<file path="src/rtl/seg7_pkg.sv">
// Shared 7-segment definitions: bit order, legal glyphs and the capture FSM state type.
// Active-low segment lines, packed as {g,f,e,d,c,b,a}; no latency, no flow control.
package seg7_pkg;

  localparam int SEG_W = 7;
  localparam int SEG_A = 0;
  localparam int SEG_B = 1;
  localparam int SEG_C = 2;
  localparam int SEG_D = 3;
  localparam int SEG_E = 4;
  localparam int SEG_F = 5;
  localparam int SEG_G = 6;

  localparam logic [SEG_W-1:0] SEG_BLANK = 7'b1111111;

  localparam logic [SEG_W-1:0] GLYPH_0 = 7'b1000000;
  localparam logic [SEG_W-1:0] GLYPH_1 = 7'b1111001;
  localparam logic [SEG_W-1:0] GLYPH_2 = 7'b0100100;
  localparam logic [SEG_W-1:0] GLYPH_3 = 7'b0110000;
  localparam logic [SEG_W-1:0] GLYPH_4 = 7'b0011001;
  localparam logic [SEG_W-1:0] GLYPH_5 = 7'b0010010;
  localparam logic [SEG_W-1:0] GLYPH_6 = 7'b0000010;
  localparam logic [SEG_W-1:0] GLYPH_7 = 7'b1111000;
  localparam logic [SEG_W-1:0] GLYPH_8 = 7'b0000000;
  localparam logic [SEG_W-1:0] GLYPH_9 = 7'b0010000;
  localparam logic [SEG_W-1:0] GLYPH_A = 7'b0001000;
  localparam logic [SEG_W-1:0] GLYPH_B = 7'b0000011;
  localparam logic [SEG_W-1:0] GLYPH_C = 7'b1000110;
  localparam logic [SEG_W-1:0] GLYPH_D = 7'b0100001;
  localparam logic [SEG_W-1:0] GLYPH_E = 7'b0000110;
  localparam logic [SEG_W-1:0] GLYPH_F = 7'b0001110;

  typedef enum logic {
    SCAN = 1'b0,
    EMIT = 1'b1
  } scan_state_e;

endpackage

</file>
<file path="src/rtl/seg7_to_hex.sv">
// Inverse glyph table: active-low segments to hex nibble, illegal patterns read 0.
// Purely combinational; no flow control.
module seg7_to_hex
  import seg7_pkg::*;
(
  input  logic [SEG_W-1:0] seg_n,
  output logic [3:0]       hex,
  output logic             illegal
);

  always_comb begin
    hex     = 4'h0;
    illegal = 1'b0;
    case (seg_n)
      GLYPH_0: hex = 4'h0;
      GLYPH_1: hex = 4'h1;
      GLYPH_2: hex = 4'h2;
      GLYPH_3: hex = 4'h3;
      GLYPH_4: hex = 4'h4;
      GLYPH_5: hex = 4'h5;
      GLYPH_6: hex = 4'h6;
      GLYPH_7: hex = 4'h7;
      GLYPH_8: hex = 4'h8;
      GLYPH_9: hex = 4'h9;
      GLYPH_A: hex = 4'hA;
      GLYPH_B: hex = 4'hB;
      GLYPH_C: hex = 4'hC;
      GLYPH_D: hex = 4'hD;
      GLYPH_E: hex = 4'hE;
      GLYPH_F: hex = 4'hF;
      default: illegal = 1'b1;
    endcase
  end

endmodule

</file>
<file path="src/rtl/seg7_scan_capture.sv">
// Recovers hex nibbles from a multiplexed active-low 7-seg bus; capture at k+STABLE_CYCLES+1,
// frame_valid one cycle after the completing capture. Observe-only: no backpressure.
module seg7_scan_capture
  import seg7_pkg::*;
#(
  parameter int NUM_DIGITS     = 4,
  parameter int STABLE_CYCLES  = 16,
  parameter int TIMEOUT_CYCLES = 65536
) (
  input  logic                    clk,
  input  logic                    rst,
  input  logic [NUM_DIGITS-1:0]   an_n,
  input  logic [SEG_W-1:0]        seg_n,
  output logic [4*NUM_DIGITS-1:0] value,
  output logic [NUM_DIGITS-1:0]   err,
  output logic                    frame_valid,
  output logic                    timeout
);

  localparam int SMP_W = NUM_DIGITS + SEG_W;
  localparam int STB_W = $clog2(STABLE_CYCLES + 1);
  localparam int IDL_W = $clog2(TIMEOUT_CYCLES + 1);

  logic [SMP_W-1:0]                 in_q;
  logic [SMP_W-1:0]                 samp;
  logic [STB_W-1:0]                 stab_cnt;
  logic [IDL_W-1:0]                 idle_cnt;
  logic [NUM_DIGITS-1:0][3:0]       slot;
  logic [NUM_DIGITS-1:0]            slot_err;
  logic [NUM_DIGITS-1:0]            seen;
  logic [NUM_DIGITS-1:0]            sel;
  logic [NUM_DIGITS-1:0]            cap_mask;
  logic [3:0]                       dec_hex;
  logic                             dec_illegal;
  logic                             stable;
  logic                             cap_ok;
  logic                             emit;
  logic                             to_hit;
  scan_state_e                      state, state_nxt;

  // Decode the held sample, not the live bus, so the nibble matches the stable pattern.
  seg7_to_hex u_dec (
    .seg_n   (samp[SEG_W-1:0]),
    .hex     (dec_hex),
    .illegal (dec_illegal)
  );

  assign stable   = (in_q == samp);
  assign sel      = ~samp[SMP_W-1:SEG_W];
  assign cap_ok   = stable && (stab_cnt == STB_W'(STABLE_CYCLES - 1)) && $onehot(sel);
  assign cap_mask = cap_ok ? sel : '0;
  assign to_hit   = !cap_ok && (idle_cnt == IDL_W'(TIMEOUT_CYCLES - 1)) && (seen != '0);

  always_ff @(posedge clk) begin
    if (rst) state <= SCAN;
    else     state <= state_nxt;
  end

  always_comb begin
    state_nxt = state;
    emit      = 1'b0;
    case (state)
      SCAN: if (&(seen | cap_mask)) state_nxt = EMIT;
      EMIT: begin
        emit      = 1'b1;
        state_nxt = SCAN;
      end
      default: state_nxt = SCAN;
    endcase
  end

  always_ff @(posedge clk) begin
    if (rst) begin
      in_q        <= '1;
      samp        <= '1;
      stab_cnt    <= '0;
      idle_cnt    <= '0;
      slot        <= '0;
      slot_err    <= '0;
      seen        <= '0;
      value       <= '0;
      err         <= '0;
      frame_valid <= 1'b0;
      timeout     <= 1'b0;
    end else begin
      in_q <= {an_n, seg_n};
      if (!stable) begin
        samp     <= in_q;
        stab_cnt <= '0;
      end else if (stab_cnt != STB_W'(STABLE_CYCLES)) begin
        stab_cnt <= stab_cnt + 1'b1;
      end

      for (int i = 0; i < NUM_DIGITS; i++) begin
        if (cap_mask[i]) begin
          slot[i]     <= dec_hex;
          slot_err[i] <= dec_illegal;
        end
      end

      // A capture landing in the EMIT cycle survives the clear and opens the next frame.
      seen <= ((emit || to_hit) ? '0 : seen) | cap_mask;

      if (cap_ok || to_hit)                          idle_cnt <= '0;
      else if (idle_cnt != IDL_W'(TIMEOUT_CYCLES))   idle_cnt <= idle_cnt + 1'b1;

      frame_valid <= emit;
      timeout     <= to_hit;
      if (emit) begin
        value <= slot;
        err   <= slot_err;
      end
    end
  end

endmodule

</file>
<file path="config.mk">
export PLATFORM = asap7
export DESIGN_NAME = seg7_scan_capture
export DESIGN_NICKNAME = d
export VERILOG_FILES = /design/src/rtl/seg7_pkg.sv /design/src/rtl/seg7_to_hex.sv /design/src/rtl/seg7_scan_capture.sv
export SDC_FILE = /design/constraint.sdc
export NUM_CORES = 1
export LEC_CHECK = 0
export ABC_CLOCK_PERIOD_IN_PS = 435
export BUFFER_PORTS_ARGS = -buffer_cell BUFx2_ASAP7_75t_R
export CAP_MARGIN = 15
export CORE_ASPECT_RATIO = 1.4
export CORE_MARGIN = 2
export CORE_UTILIZATION = 50
export CORNER = TC
export CTS_BUF_LIST = BUFx4_ASAP7_75t_R
export DETAILED_ROUTE_END_ITERATION = 6
export PLACE_DENSITY = 0.7
export SYNTH_ARGS = -nofsm -noshare
export SYNTH_HDL_FRONTEND = slang
export SYNTH_SLANG_ARGS = --single-unit
</file>
<file path="constraint.sdc">
# times in ps, capacitances in fF
create_clock -name clk -period 435 [get_ports clk]
set_clock_uncertainty 20 [all_clocks]
set_input_delay 108.75 -clock clk [delete_from_list [all_inputs] [get_ports clk]]
set_output_delay 108.75 -clock clk [all_outputs]
set_load 0.5 [all_outputs]
</file>
* After elaboration in Yosys (flattened, before gate mapping)
Index checks and enable logic that the tools add are counted.
Operators by class: reductions and logical operators 13, add/sub/neg operators 5, multiplexer cells 7, equality and inequality tests 21, bitwise operators 5
Operators by type and width (count):
- case mux 4 bit (15 select lines) | 1
- == test 7 bit (second input constant) | 4
- == test 7 x 5 -> 1 bit (second input constant) | 3
- == test 7 x 6 -> 1 bit (second input constant) | 3
- adder 17 x 1 -> 17 bit (second input constant) | 1
- == test 17 x 16 -> 1 bit (second input constant) | 1
- inequality test 17 bit (second input constant) | 1
- OR reduction 16 bit | 1
- == test 7 x 2 -> 1 bit (second input constant) | 2
- == test 7 x 4 -> 1 bit (second input constant) | 2
- == test 11 bit | 1
- two-way mux 4 bit | 2
- OR 4 bit | 2
- == test 7 x 3 -> 1 bit (second input constant) | 1
- zero test 7 bit | 1
- adder 5 x 1 -> 5 bit (second input constant) | 1
- == test 5 x 4 -> 1 bit (second input constant) | 1
- inequality test 5 bit (second input constant) | 1
- adder 1 x 1 -> 2 bit | 2
- logical AND 1 bit | 4
- NOT 4 bit | 1
- AND reduction 4 bit | 1
- nonzero test 4 bit | 1
- OR reduction 2 bit | 2
- 7 further kinds | 11
Storage, ports and cells: word-level logic and storage cells 69, input port bits 13, output and inout bits 22, register bits after elaboration 91

* Depth between registers and ports, before layout
Gate-level depths: netlist (run 1).
word-level depth 11, depth in mapped cells 8, depth with buffers taken out 6

* Modules after synthesis
Synthesis (run 1) repeated with hierarchy kept, for this count alone.
Second synthesis, totals: cells, all modules 424, area total of the unflattened synthesis 58.757 um2
Modules (own cells, without submodules):
- seg7_scan_capture | instances 1, cells an instance 364, area each 52.473 um2, seq. area each 26.536 um2
- seg7_to_hex | instances 1, cells an instance 60, area each 6.284 um2, seq. area each 0.000 um2

* Least setup slack after synthesis (run 1)
Ideal clock, no wire load.
path kind register -> register, start point register idle_cnt[1], end point register idle_cnt[12], clock period less this slack 398.9 ps, path slack 36.1 ps, data arrival time 373.9 ps, cell stages (with the launch flop) 9, path buffers 2, library setup time 5.0 ps, data required time 410.0 ps, cells stage by stage DFFHQNx1 -> OR5x1 -> OR3x1 -> OR5x1 -> OR4x1 -> OA211x2 -> BUFx6f -> BUFx12f -> AND2x4
On the way: longest elaborated chain between the ends 5, elaborated cells on any way between the ends 7, those cells by class add/sub: 1; eq/ne: 2; reduce/logical: 4
RTL lines:
- start, declared | RTL line seg7_scan_capture.sv:27 | logic [IDL_W-1:0] idle_cnt;
- start signal, assigned | RTL line seg7_scan_capture.sv:105 | else if (idle_cnt != IDL_W'(TIMEOUT_CYCLES)) idle_cnt <= idle_cnt + 1'b1;
- parallel branches: the longest is 5 deep, another holds adder 17 x 1 -> 17 bit
Parallel ways; which one is timed is not known. A chain may end at the register's enable or synchronous reset.

* Final worst setup path (run 1)
Ends and elaborated chain as after synthesis.

==> flow_summary_export.csv, run 1 <==
group,metric,value,unit
yosys,syn_area_per_cell,0.134,um2
clocking,cts_resized,0,
worst_setup_path,critPathArrivalTime,442,ps
detailed_routing,postRouteAntennaNets,0,
detailed_routing,avgViaCountPerCell,6.18,
timing,final_max_slew_viol_count,0,
global_routing,grt_max_degree,42,
clocking,cts_buffers,9,
finish,layout_commonest_cell,"DFFHQNx1",
floorplan,io_pins,35,
timing,finalSetupTns,0,ps
timing,setup_viol,0,
clocking,root_buffer,"BUFx4",
finish,drive_gt1_share,34.5,%
timing,worst_pin_slew,123,ps
pwr,power_leakage,60.0,nW
detailed_routing,dr.pass1.iters,4,
timing,rsz0062_at_grt,"false",
placed_design,place.gp.congestion,0.554,
worst_setup_path,criticalPathCategory,"reg -> reg",
global_routing,top_usage_layer,"M2",
finish,final_core_util,55.8,%
timing,final.min_clock_period,401,ps
finish,syn2layout_area_growth,8.87,%
worst_setup_path,required,476,ps
clocking,clockBufferDepth,2,
clocking,cts_sinks,91,
timing,slew_headroom,61.5,%
clocking,clk_latency,66,ps
hold_path,hold_class,"reg -> reg",
timing,period_share,92.1,%
yosys,ys_seq_area_share,44.7,%
finish,n_fill_cell,620,
pwr,power_density,6340,mW/mm2
detailed_routing,dr_total_vias,3514,
clocking,path_clk_slew,27,ps
worst_setup_path,crit_path_cell_trace,"OR5x1, OR3x1, OR5x1, OR4x1, OA211x2, AND2x4",
clocking,cts_tree,"done",
finish,finalNetCount,483,
placed_design,place_hpwl,682,um
yosys,synth.net_count,456,
floorplan,initial_core_util,51.2,%
worst_setup_path,startpoint_type,"register",
floorplan,die_h,16.9,um
worst_setup_path,end_kind,"register",
floorplan,die_area,223,um2
floorplan,num_rows,47,
worst_setup_path,crit_fanout,17,
pwr,vdd_drop_max,1700,uV
floorplan,core-area,116,um2
placed_design,numPortBuffers,34,
global_routing,grt-ovfl-total,0,
clocking,ctsHoldBuffers,0,
yosys,yosys_warnings,1,
detailed_routing,wl_per_cell,1.59,um
yosys,synthArstFlopShare,0,%
global_routing,grtUsagem3,10.4,%
worst_setup_path,critPathMostFrequentCell,"OR5x1",
flow_run,drv_cap,0,
global_routing,grtUsagem2,10.5,%
global_routing,grt_pass1_wl,1520,um
finish,final_cell_mix,"DFFHQNx1 (91), INVx1 (59), NAND2x1 (56), OA211x2 (38), BUFx2 (34)",
placed_design,placed_area,63.1,um2
global_routing,use_m4,1.61,%
clocking,post-cts-setup-buffers,0,
global_routing,track_usage,5.00,%
finish,final_area,64.6,um2
timing,whs,29.4,ps
timing,max_freq,2.50,GHz
detailed_routing,totalWireLength,903,um
yosys,ys.flop_type,"DFFHQNx1",
worst_setup_path,slowest_stage,"DFFHQNx1",
status,outcome,"finished clean",
yosys,syn_area,59.3,um2
detailed_routing,drcViolationCount,0,
finish,antenna_cells,0,
clocking,htree_num_levels,3,
timing,hold_violations,0,
yosys,synthCells,443,
floorplan,die_w,13.2,um
global_routing,first_global_vias,3333,
yosys,synth-seq-cells,91,
detailed_routing,drt_iter0_markers,111,
yosys,yosysUniqueCellTypes,32,
worst_setup_path,max_stage_delay,71,ps
## critical path: cells and delay by family, from the launching register on
kind	cells	cell delay (ps)
DFF	1	71
AOI/OAI and AO/OA	1	63
and+or+nand+nor	5	242
## synth_stat cells, types with 5 or more instances
library cell,instances,area [um2]
AND3x2,6,0.612
AND4x1,8,0.816
BUFx2,26,1.90
AND2x2,10,0.875
AND3x1,23,2.01
NAND2x1,56,4.90
AO21x1,11,0.962
OR4x1,12,1.22
OA211x2,38,4.43
OR2x2,19,1.66
DFFHQNx1,91,26.5
OR3x1,16,1.40
OAI21x1,7,0.816
NOR2x1,6,0.525
OR5x1,5,0.583
XOR2x2,15,2.41
INVx1,59,2.58
OA21x2,7,0.714
## sequential cells by signal (all words and copies together) (netlist names)
name	cells
stab_cnt	5
timeout	1
value	16
slot_err	4
idle_cnt	17
in_q	11
err	4
frame_valid	1
seen	4
samp	11
slot	16
state	1
## cell type report
cell class	instances	area, um2	share of cell area [%]
Inverter	59	2.58	4.00
Clock buffer	9	0.919	1.42
Multi-Input combinational cell	265	27.9	43.2
Timing Repair Buffer	44	3.35	5.19
Clock inverter	7	0.554	0.858
Sequential cell	91	26.5	41.1
Tap cell	94	2.74	4.24
## where the power goes
group	leakage (nW)	internal (mW)	switching (mW)
Clock	1.69	0.0445	0.0871
Sequential	20.0	0.249	0.00409
Combinational	38.4	0.0128	0.0123
Total	60.0	0.306	0.104
## final timing paths
check / depth (start not counted) / slack [ps] / end / from
setup / recovery: 6 / 34 / idle_cnt[12] / idle_cnt[1]
hold / removal: 1 / 29 / samp[1] / in_q[1]
setup reg to reg: 6 / 34 / idle_cnt[12] / idle_cnt[1]
hold reg to reg: 1 / 29 / samp[1] / in_q[1]
## per-stage QoR
| stage | total power [mW] | worst slack (ps) | instances |
|---|---|---|---|
| after CTS | 0.411 | 37.7 | 569 |
| after global placement | 0.288 | 47.7 | 553 |
| after floorplan | 0.286 | 36.1 | 443 |
| after detailed placement | 0.288 | 43.3 | 553 |
| after global routing | 0.420 | 24.4 | 569 |
| final | 0.409 | 34.3 | 569 |
## per-layer routing
metal | vias to the layer above | share of wire (%) | wire length (um)
M6 | 0 | 0 | 0
M1 | 1537 | - | -
M2 | 1861 | 42 | 379
M4 | 19 | 5.8 | 52
M5 | 0 | 1.9 | 17
M7 | - | 0 | 0
M3 | 97 | 50 | 453
## cell families (layout without fill, tap and decap cells)
| kind of cell | after synthesis | after routing | synth area share (%) |
|---|---|---|---|
| and+or+nand+nor | 173 | 173 | 27.5 |
| buffers and inverters | 87 | 119 | 8.23 |
| xor gates and xnor gates | 18 | 18 | 4.87 |
| AOI/OAI and AO/OA | 74 | 74 | 14.6 |
| DFF | 91 | 91 | 44.7 |
(Power assumes the default switching activity.)
==> run 2, diff against run 1 <==
Settings changed: SETUP_SLACK_MARGIN set to 50.0.
==> run 2 against run 1 <==
Final area up 1.1%. Count of clock-buffer cells in the layout rose by 1. Sequential power barely moved. First-iteration DRC count decreased by 14%. Setup slack gained 28 ps. Power fell by 0.42%. Sequential cell count stayed put. Final cell count up 1.2%. Sequential share of layout area decreased by 0.45 points. Global-route usage about the same. Critical path type unchanged. Critical endpoint is now idle_cnt[14]. Largest cell class unchanged.
==> flow_summary_export.csv, run 2 (same netlist as run 1, synthesis figures left out) <==
group,metric,value,unit
global_routing,grt_pass1_wl,1510,um
floorplan,initial_core_util,51.2,%
clocking,ctsHoldBuffers,0,
clocking,cts_sinks,91,
pwr,power_leakage,61.2,nW
detailed_routing,avgViaCountPerCell,6.20,
global_routing,first_global_vias,3409,
detailed_routing,postRouteAntennaNets,0,
worst_setup_path,startpoint_type,"register",
status,outcome,"finished clean",
hold_path,hold_class,"reg -> reg",
worst_setup_path,critPathArrivalTime,414,ps
worst_setup_path,required,476,ps
floorplan,num_rows,47,
floorplan,die_area,223,um2
finish,regMostFlops,"idle_cnt",
global_routing,grt-ovfl-total,0,
detailed_routing,drcViolationCount,0,
global_routing,track_usage,5.00,%
finish,final_core_util,56.4,%
detailed_routing,wl_m2,376,um
finish,n_fill_cell,635,
flow_run,drv_cap,0,
finish,drive_gt1_share,35.5,%
timing,period_share,85.7,%
finish,antenna_cells,0,
finish,layout_commonest_cell,"DFFHQNx1",
placed_design,numPortBuffers,34,
detailed_routing,totalWireLength,907,um
timing,max_freq,2.68,GHz
finish,largestRegisters,"idle_cnt x17, slot x16, value x16",
global_routing,grt_max_degree,35,
timing,rsz0062_at_grt,"false",
finish,regArea,26.5,um2
worst_setup_path,r2r-start,"idle_cnt[4]",
worst_setup_path,r2r_setup_slack,62,ps
timing,hold_violations,0,
worst_setup_path,timing.rr.end,"idle_cnt[14]",
clocking,cts_buffers,9,
timing,slew_headroom,57.7,%
floorplan,core-area,116,um2
clocking,clockBufferDepth,2,
finish,multi_input_area,28.0,um2
timing,setup_slack,62.2,ps
clocking,clk_latency,65,ps
finish,final_area,65.3,um2
clocking,path_clk_slew,27,ps
placed_design,placed_area,63.4,um2
detailed_routing,dr.pass1.iters,3,
detailed_routing,wl_m3,454,um
worst_setup_path,end_kind,"register",
worst_setup_path,criticalPathCategory,"reg -> reg",
detailed_routing,wl_per_cell,1.57,um
finish,finalNetCount,491,
timing,final.min_clock_period,373,ps
finish,final_cell_mix,"DFFHQNx1 (91), INVx1 (59), NAND2x1 (56), OA211x2 (39), BUFx2 (34)",
finish,largest_reg_flops,17,
floorplan,io_pins,35,
worst_setup_path,critPathCapture,"idle_cnt[14]",
pwr,power_density,6240,mW/mm2
detailed_routing,drt_iter0_markers,95,
detailed_routing,dr_total_vias,3569,
worst_setup_path,crit_fanout,9,
clocking,cts_tree,"done",
detailed_routing,highest_layer,"M5",
finish,syn2layout_area_growth,10.1,%
floorplan,die_w,13.2,um
timing,final_max_slew_viol_count,0,
timing,finalSetupTns,0,ps
clocking,htree_num_levels,3,
placed_design,pre_cts_ws,46.8,ps
placed_design,place_hpwl,692,um
clocking,cts_resized,0,
timing,setup_viol,0,
floorplan,die_h,16.9,um
placed_design,place.gp.congestion,0.536,
timing,worst_pin_slew,136,ps
worst_setup_path,r2r.worst_path.cells,6,
pwr,vdd_drop_max,2140,uV
detailed_routing,wl_m4,59,um
worst_setup_path,crit_start,"idle_cnt[4]",
clocking,root_buffer,"BUFx4",
==> run 2: timing repair <==
action                     4_1_cts  5_1_grt
cloned                           1        0
setup endpoints to repair       17        9
setup buffers                    3        1
pin swaps                        0        1
==> run 2: final cells by class <==
type	count	area share, %
multi-input combinational	266	42.9
sequential	91	40.6
timing repair buffer	51	6.16
tap	94	4.20
inverter	59	3.95
clock buffer	10	1.56
clock inverter	5	0.580
==> run 2: worst min-delay path by stage <==
stage / start / endpoint / slack [ps] / depth (start not counted)
2_1_floorplan: in_q[0] / samp[0] / 33 / 1
3_3_place_gp: in_q[9] / samp[9] / 34 / 1
3_5_place_dp: in_q[1] / samp[1] / 34 / 1
4_1_cts: in_q[4] / samp[4] / 31 / 1
5_1_grt: in_q[1] / samp[1] / 32 / 1
6_report: in_q[1] / samp[1] / 30 / 1
==> run 2: per-stage QoR <==
step	total power, mW	hold slack (ps)	instances
after floorplan	0.286	32.7	443
after global placement	0.289	33.6	556
after detailed placement	0.289	33.9	556
after CTS	0.409	30.9	575
after global routing	0.417	31.8	576
final	0.408	29.9	576
==> run 2: critical path, stage by stage, from the launching register on <==
cell and delay, ps:
DFFHQNx1 63, OR5x1 59, OR3x1 45, OR5x1 50, OR4x1 46, OA211x2 55
AND2x4 29
==> run 2: report_power, final <==
group	leakage [nW]	total (mW)	internal [mW]	switching (mW)
combinational	39.6	0.0276	0.0143	0.0133
sequential	20.0	0.252	0.249	0.00346
clock	1.60	0.128	0.0459	0.0821
==> run 2: metal layers <==
metal,track usage (%),vias up
M1,-,1555
M2,10.6,1894
M3,10.2,103
M4,2.02,17
M5,1.41,0
M6,0,0
M7,0,-
==> run 3, diff against run 2 <==
Settings changed: CORE_UTILIZATION 50 to 25, PLACE_DENSITY 0.7 to not set.
==> run 3 against run 2 <==
First-iteration DRC count is 36% higher. Non-clock buffer count is 1 lower. Power is 0.79% higher. Wire length is 8.9% higher. Count of clock-buffer cells in the layout is 1 lower. Critical path depth stayed put. Sequential power hardly changed. Combinational power is 1% lower. Sequential share of layout area is 0.71 points lower. Largest power group unchanged.
==> flow_summary_export.csv, run 3 (same netlist as run 1, synthesis figures left out) <==
group,metric,value,unit
status,outcome,"finished clean",
floorplan,io_pins,35,
global_routing,grt-ovfl-total,0,
finish,largest_reg_flops,17,
timing,worst_pin_slew,126,ps
placed_design,pre_cts_ws,45.8,ps
flow_run,drv_cap,0,
timing,period_share,86.8,%
detailed_routing,totalWireLength,988,um
worst_setup_path,slowest_stage,"OR5x1",
clocking,path_clk_slew,28,ps
detailed_routing,postRouteAntennaNets,0,
pwr,finalPower,0.411,mW
worst_setup_path,max_stage_delay,64,ps
detailed_routing,avgViaCountPerCell,5.88,
worst_setup_path,crit_family,"simple AND/OR/NAND/NOR gates",
finish,drive_gt1_share,35.8,%
floorplan,num_rows,66,
timing,finalSetupTns,0,ps
timing,hold_violations,0,
detailed_routing,drt_iter0_markers,129,
timing,setup_viol,0,
floorplan,die_h,22.2,um
worst_setup_path,r2r.worst_path.cells,6,
clocking,cts_tree,"done",
clocking,ctsHoldBuffers,0,
worst_setup_path,crit_cells,6,
detailed_routing,dr_total_vias,3617,
worst_setup_path,criticalPathCategory,"reg -> reg",
timing,max_freq,2.65,GHz
global_routing,track_usage,3.28,%
timing,final.min_clock_period,377,ps
pwr,p_sw,0.104,mW
floorplan,die_w,17.0,um
worst_setup_path,r2r-start,"idle_cnt[2]",
global_routing,grt_pass1_wl,1630,um
finish,final_cell_mix,"DFFHQNx1 (91), INVx1 (59), NAND2x1 (56), OA211x2 (40), BUFx2 (34)",
clocking,root_buffer,"BUFx4",
worst_setup_path,critPathMostFrequentCell,"OR5x1",
worst_setup_path,crit_start,"idle_cnt[2]",
worst_setup_path,startpoint_type,"register",
floorplan,die_area,378,um2
finish,stdcell_count,615,
global_routing,first_global_vias,3495,
pwr,p_int,0.307,mW
floorplan,initial_core_util,25.7,%
clocking,htree_num_levels,3,
placed_design,dp.cells,592,
pwr,p_seq_share,61.4,%
floorplan,core-area,231,um2
detailed_routing,wl_per_cell,1.61,um
placed_design,numPortBuffers,34,
worst_setup_path,crit_path_cell_trace,"OR5x1, OR3x1, OR5x1, OR4x1, OA211x2, AND2x4",
worst_setup_path,crit_fanout,5,
detailed_routing,dr.pass1.iters,3,
hold_path,hold_class,"reg -> reg",
pwr,p_comb_share,6.6,%
timing,final_max_slew_viol_count,0,
worst_setup_path,critPathCapture,"idle_cnt[14]",
clocking,cts_sinks,91,
finish,finalNetCount,491,
timing,rsz0062_at_grt,"false",
worst_setup_path,timing.rr.end,"idle_cnt[14]",
timing,slew_headroom,60.7,%
timing,setup_slack,57.6,ps
pwr,power_density,6180,mW/mm2
finish,largestRegisters,"idle_cnt x17, slot x16, value x16",
detailed_routing,drcViolationCount,0,
worst_setup_path,end_kind,"register",
pwr,vdd_drop_max,1600,uV
pwr,power_leakage,61.2,nW
finish,syn2layout_area_growth,12.0,%
placed_design,place_hpwl,738,um
worst_setup_path,r2r_setup_slack,58,ps
clocking,cts_buffers,9,
pwr,switching_share,25.3,%
worst_setup_path,critPathArrivalTime,420,ps
clocking,clk_latency,66,ps
placed_design,place.gp.congestion,0.550,
finish,regMostFlops,"idle_cnt",
global_routing,grt_max_degree,42,
finish,layout_commonest_cell,"DFFHQNx1",
clocking,clockBufferDepth,2,
pwr,clkPwrFrac,32.0,%
worst_setup_path,path_buf_inv,0,
finish,antenna_cells,0,
worst_setup_path,required,478,ps
## run 3: power groups by stage
stage                     registers [mW]  clock network, mW  logic [mW]
final                              0.252              0.131      0.0272
after global routing               0.252              0.142      0.0286
after CTS                          0.252              0.135      0.0272
after detailed placement           0.263                  0      0.0254
after global placement             0.263                  0      0.0251
after floorplan                    0.262                  0      0.0242
## run 3: cell type report
class	count	area, um2
repair buffers	50	3.88
clock inverters	7	0.554
inverters	59	2.58
multi-input cells	267	28.2
well taps	132	3.85
clock buffers	9	0.919
fillers	1047	164
flip-flops and latches	91	26.5
## run 3: worst register-to-register path: cells and delay by family, from the launching register on
kind,cells,stage delay [ps]
flops,1,63
compound gates,1,54
simple gates,5,238
## run 3: worst min path at each step
stage / from / end / slack [ps] / cells after the start
2_1_floorplan: in_q[0] / samp[0] / 33 / 1
3_3_place_gp: in_q[5] / samp[5] / 34 / 1
3_5_place_dp: in_q[0] / samp[0] / 34 / 1
4_1_cts: in_q[0] / samp[0] / 33 / 1
5_1_grt: in_q[4] / samp[4] / 34 / 1
6_report: in_q[0] / samp[0] / 33 / 1
## run 3: repair_timing
item	4_1_cts	5_1_grt
hold endpoints to repair	0	0
gates cloned	2	0
pin swaps	1	1
setup buffers	2	3
setup endpoints to repair	17	18
gates resized for setup	0	1
## run 3: per-layer routing
layer,global-route usage [%],vias up,wire [um]
M2,6.80,1912,391
M5,1.25,0,22
M3,6.67,127,496
M7,0,-,0
M6,0,0,0
M4,1.25,19,77
M1,-,1559,-
## run 3: stage by stage
stage / util, % / area (um2) / hold slack, ps
floorplan: - / 59.3 / 32.7
global route: 28.8 / 66.5 / 34.3
CTS: 28.7 / 66.2 / 33.4
global placement: 27.8 / 64.3 / 34.1
detailed placement: 27.8 / 64.3 / 33.9
finish: 28.8 / 66.5 / 32.8
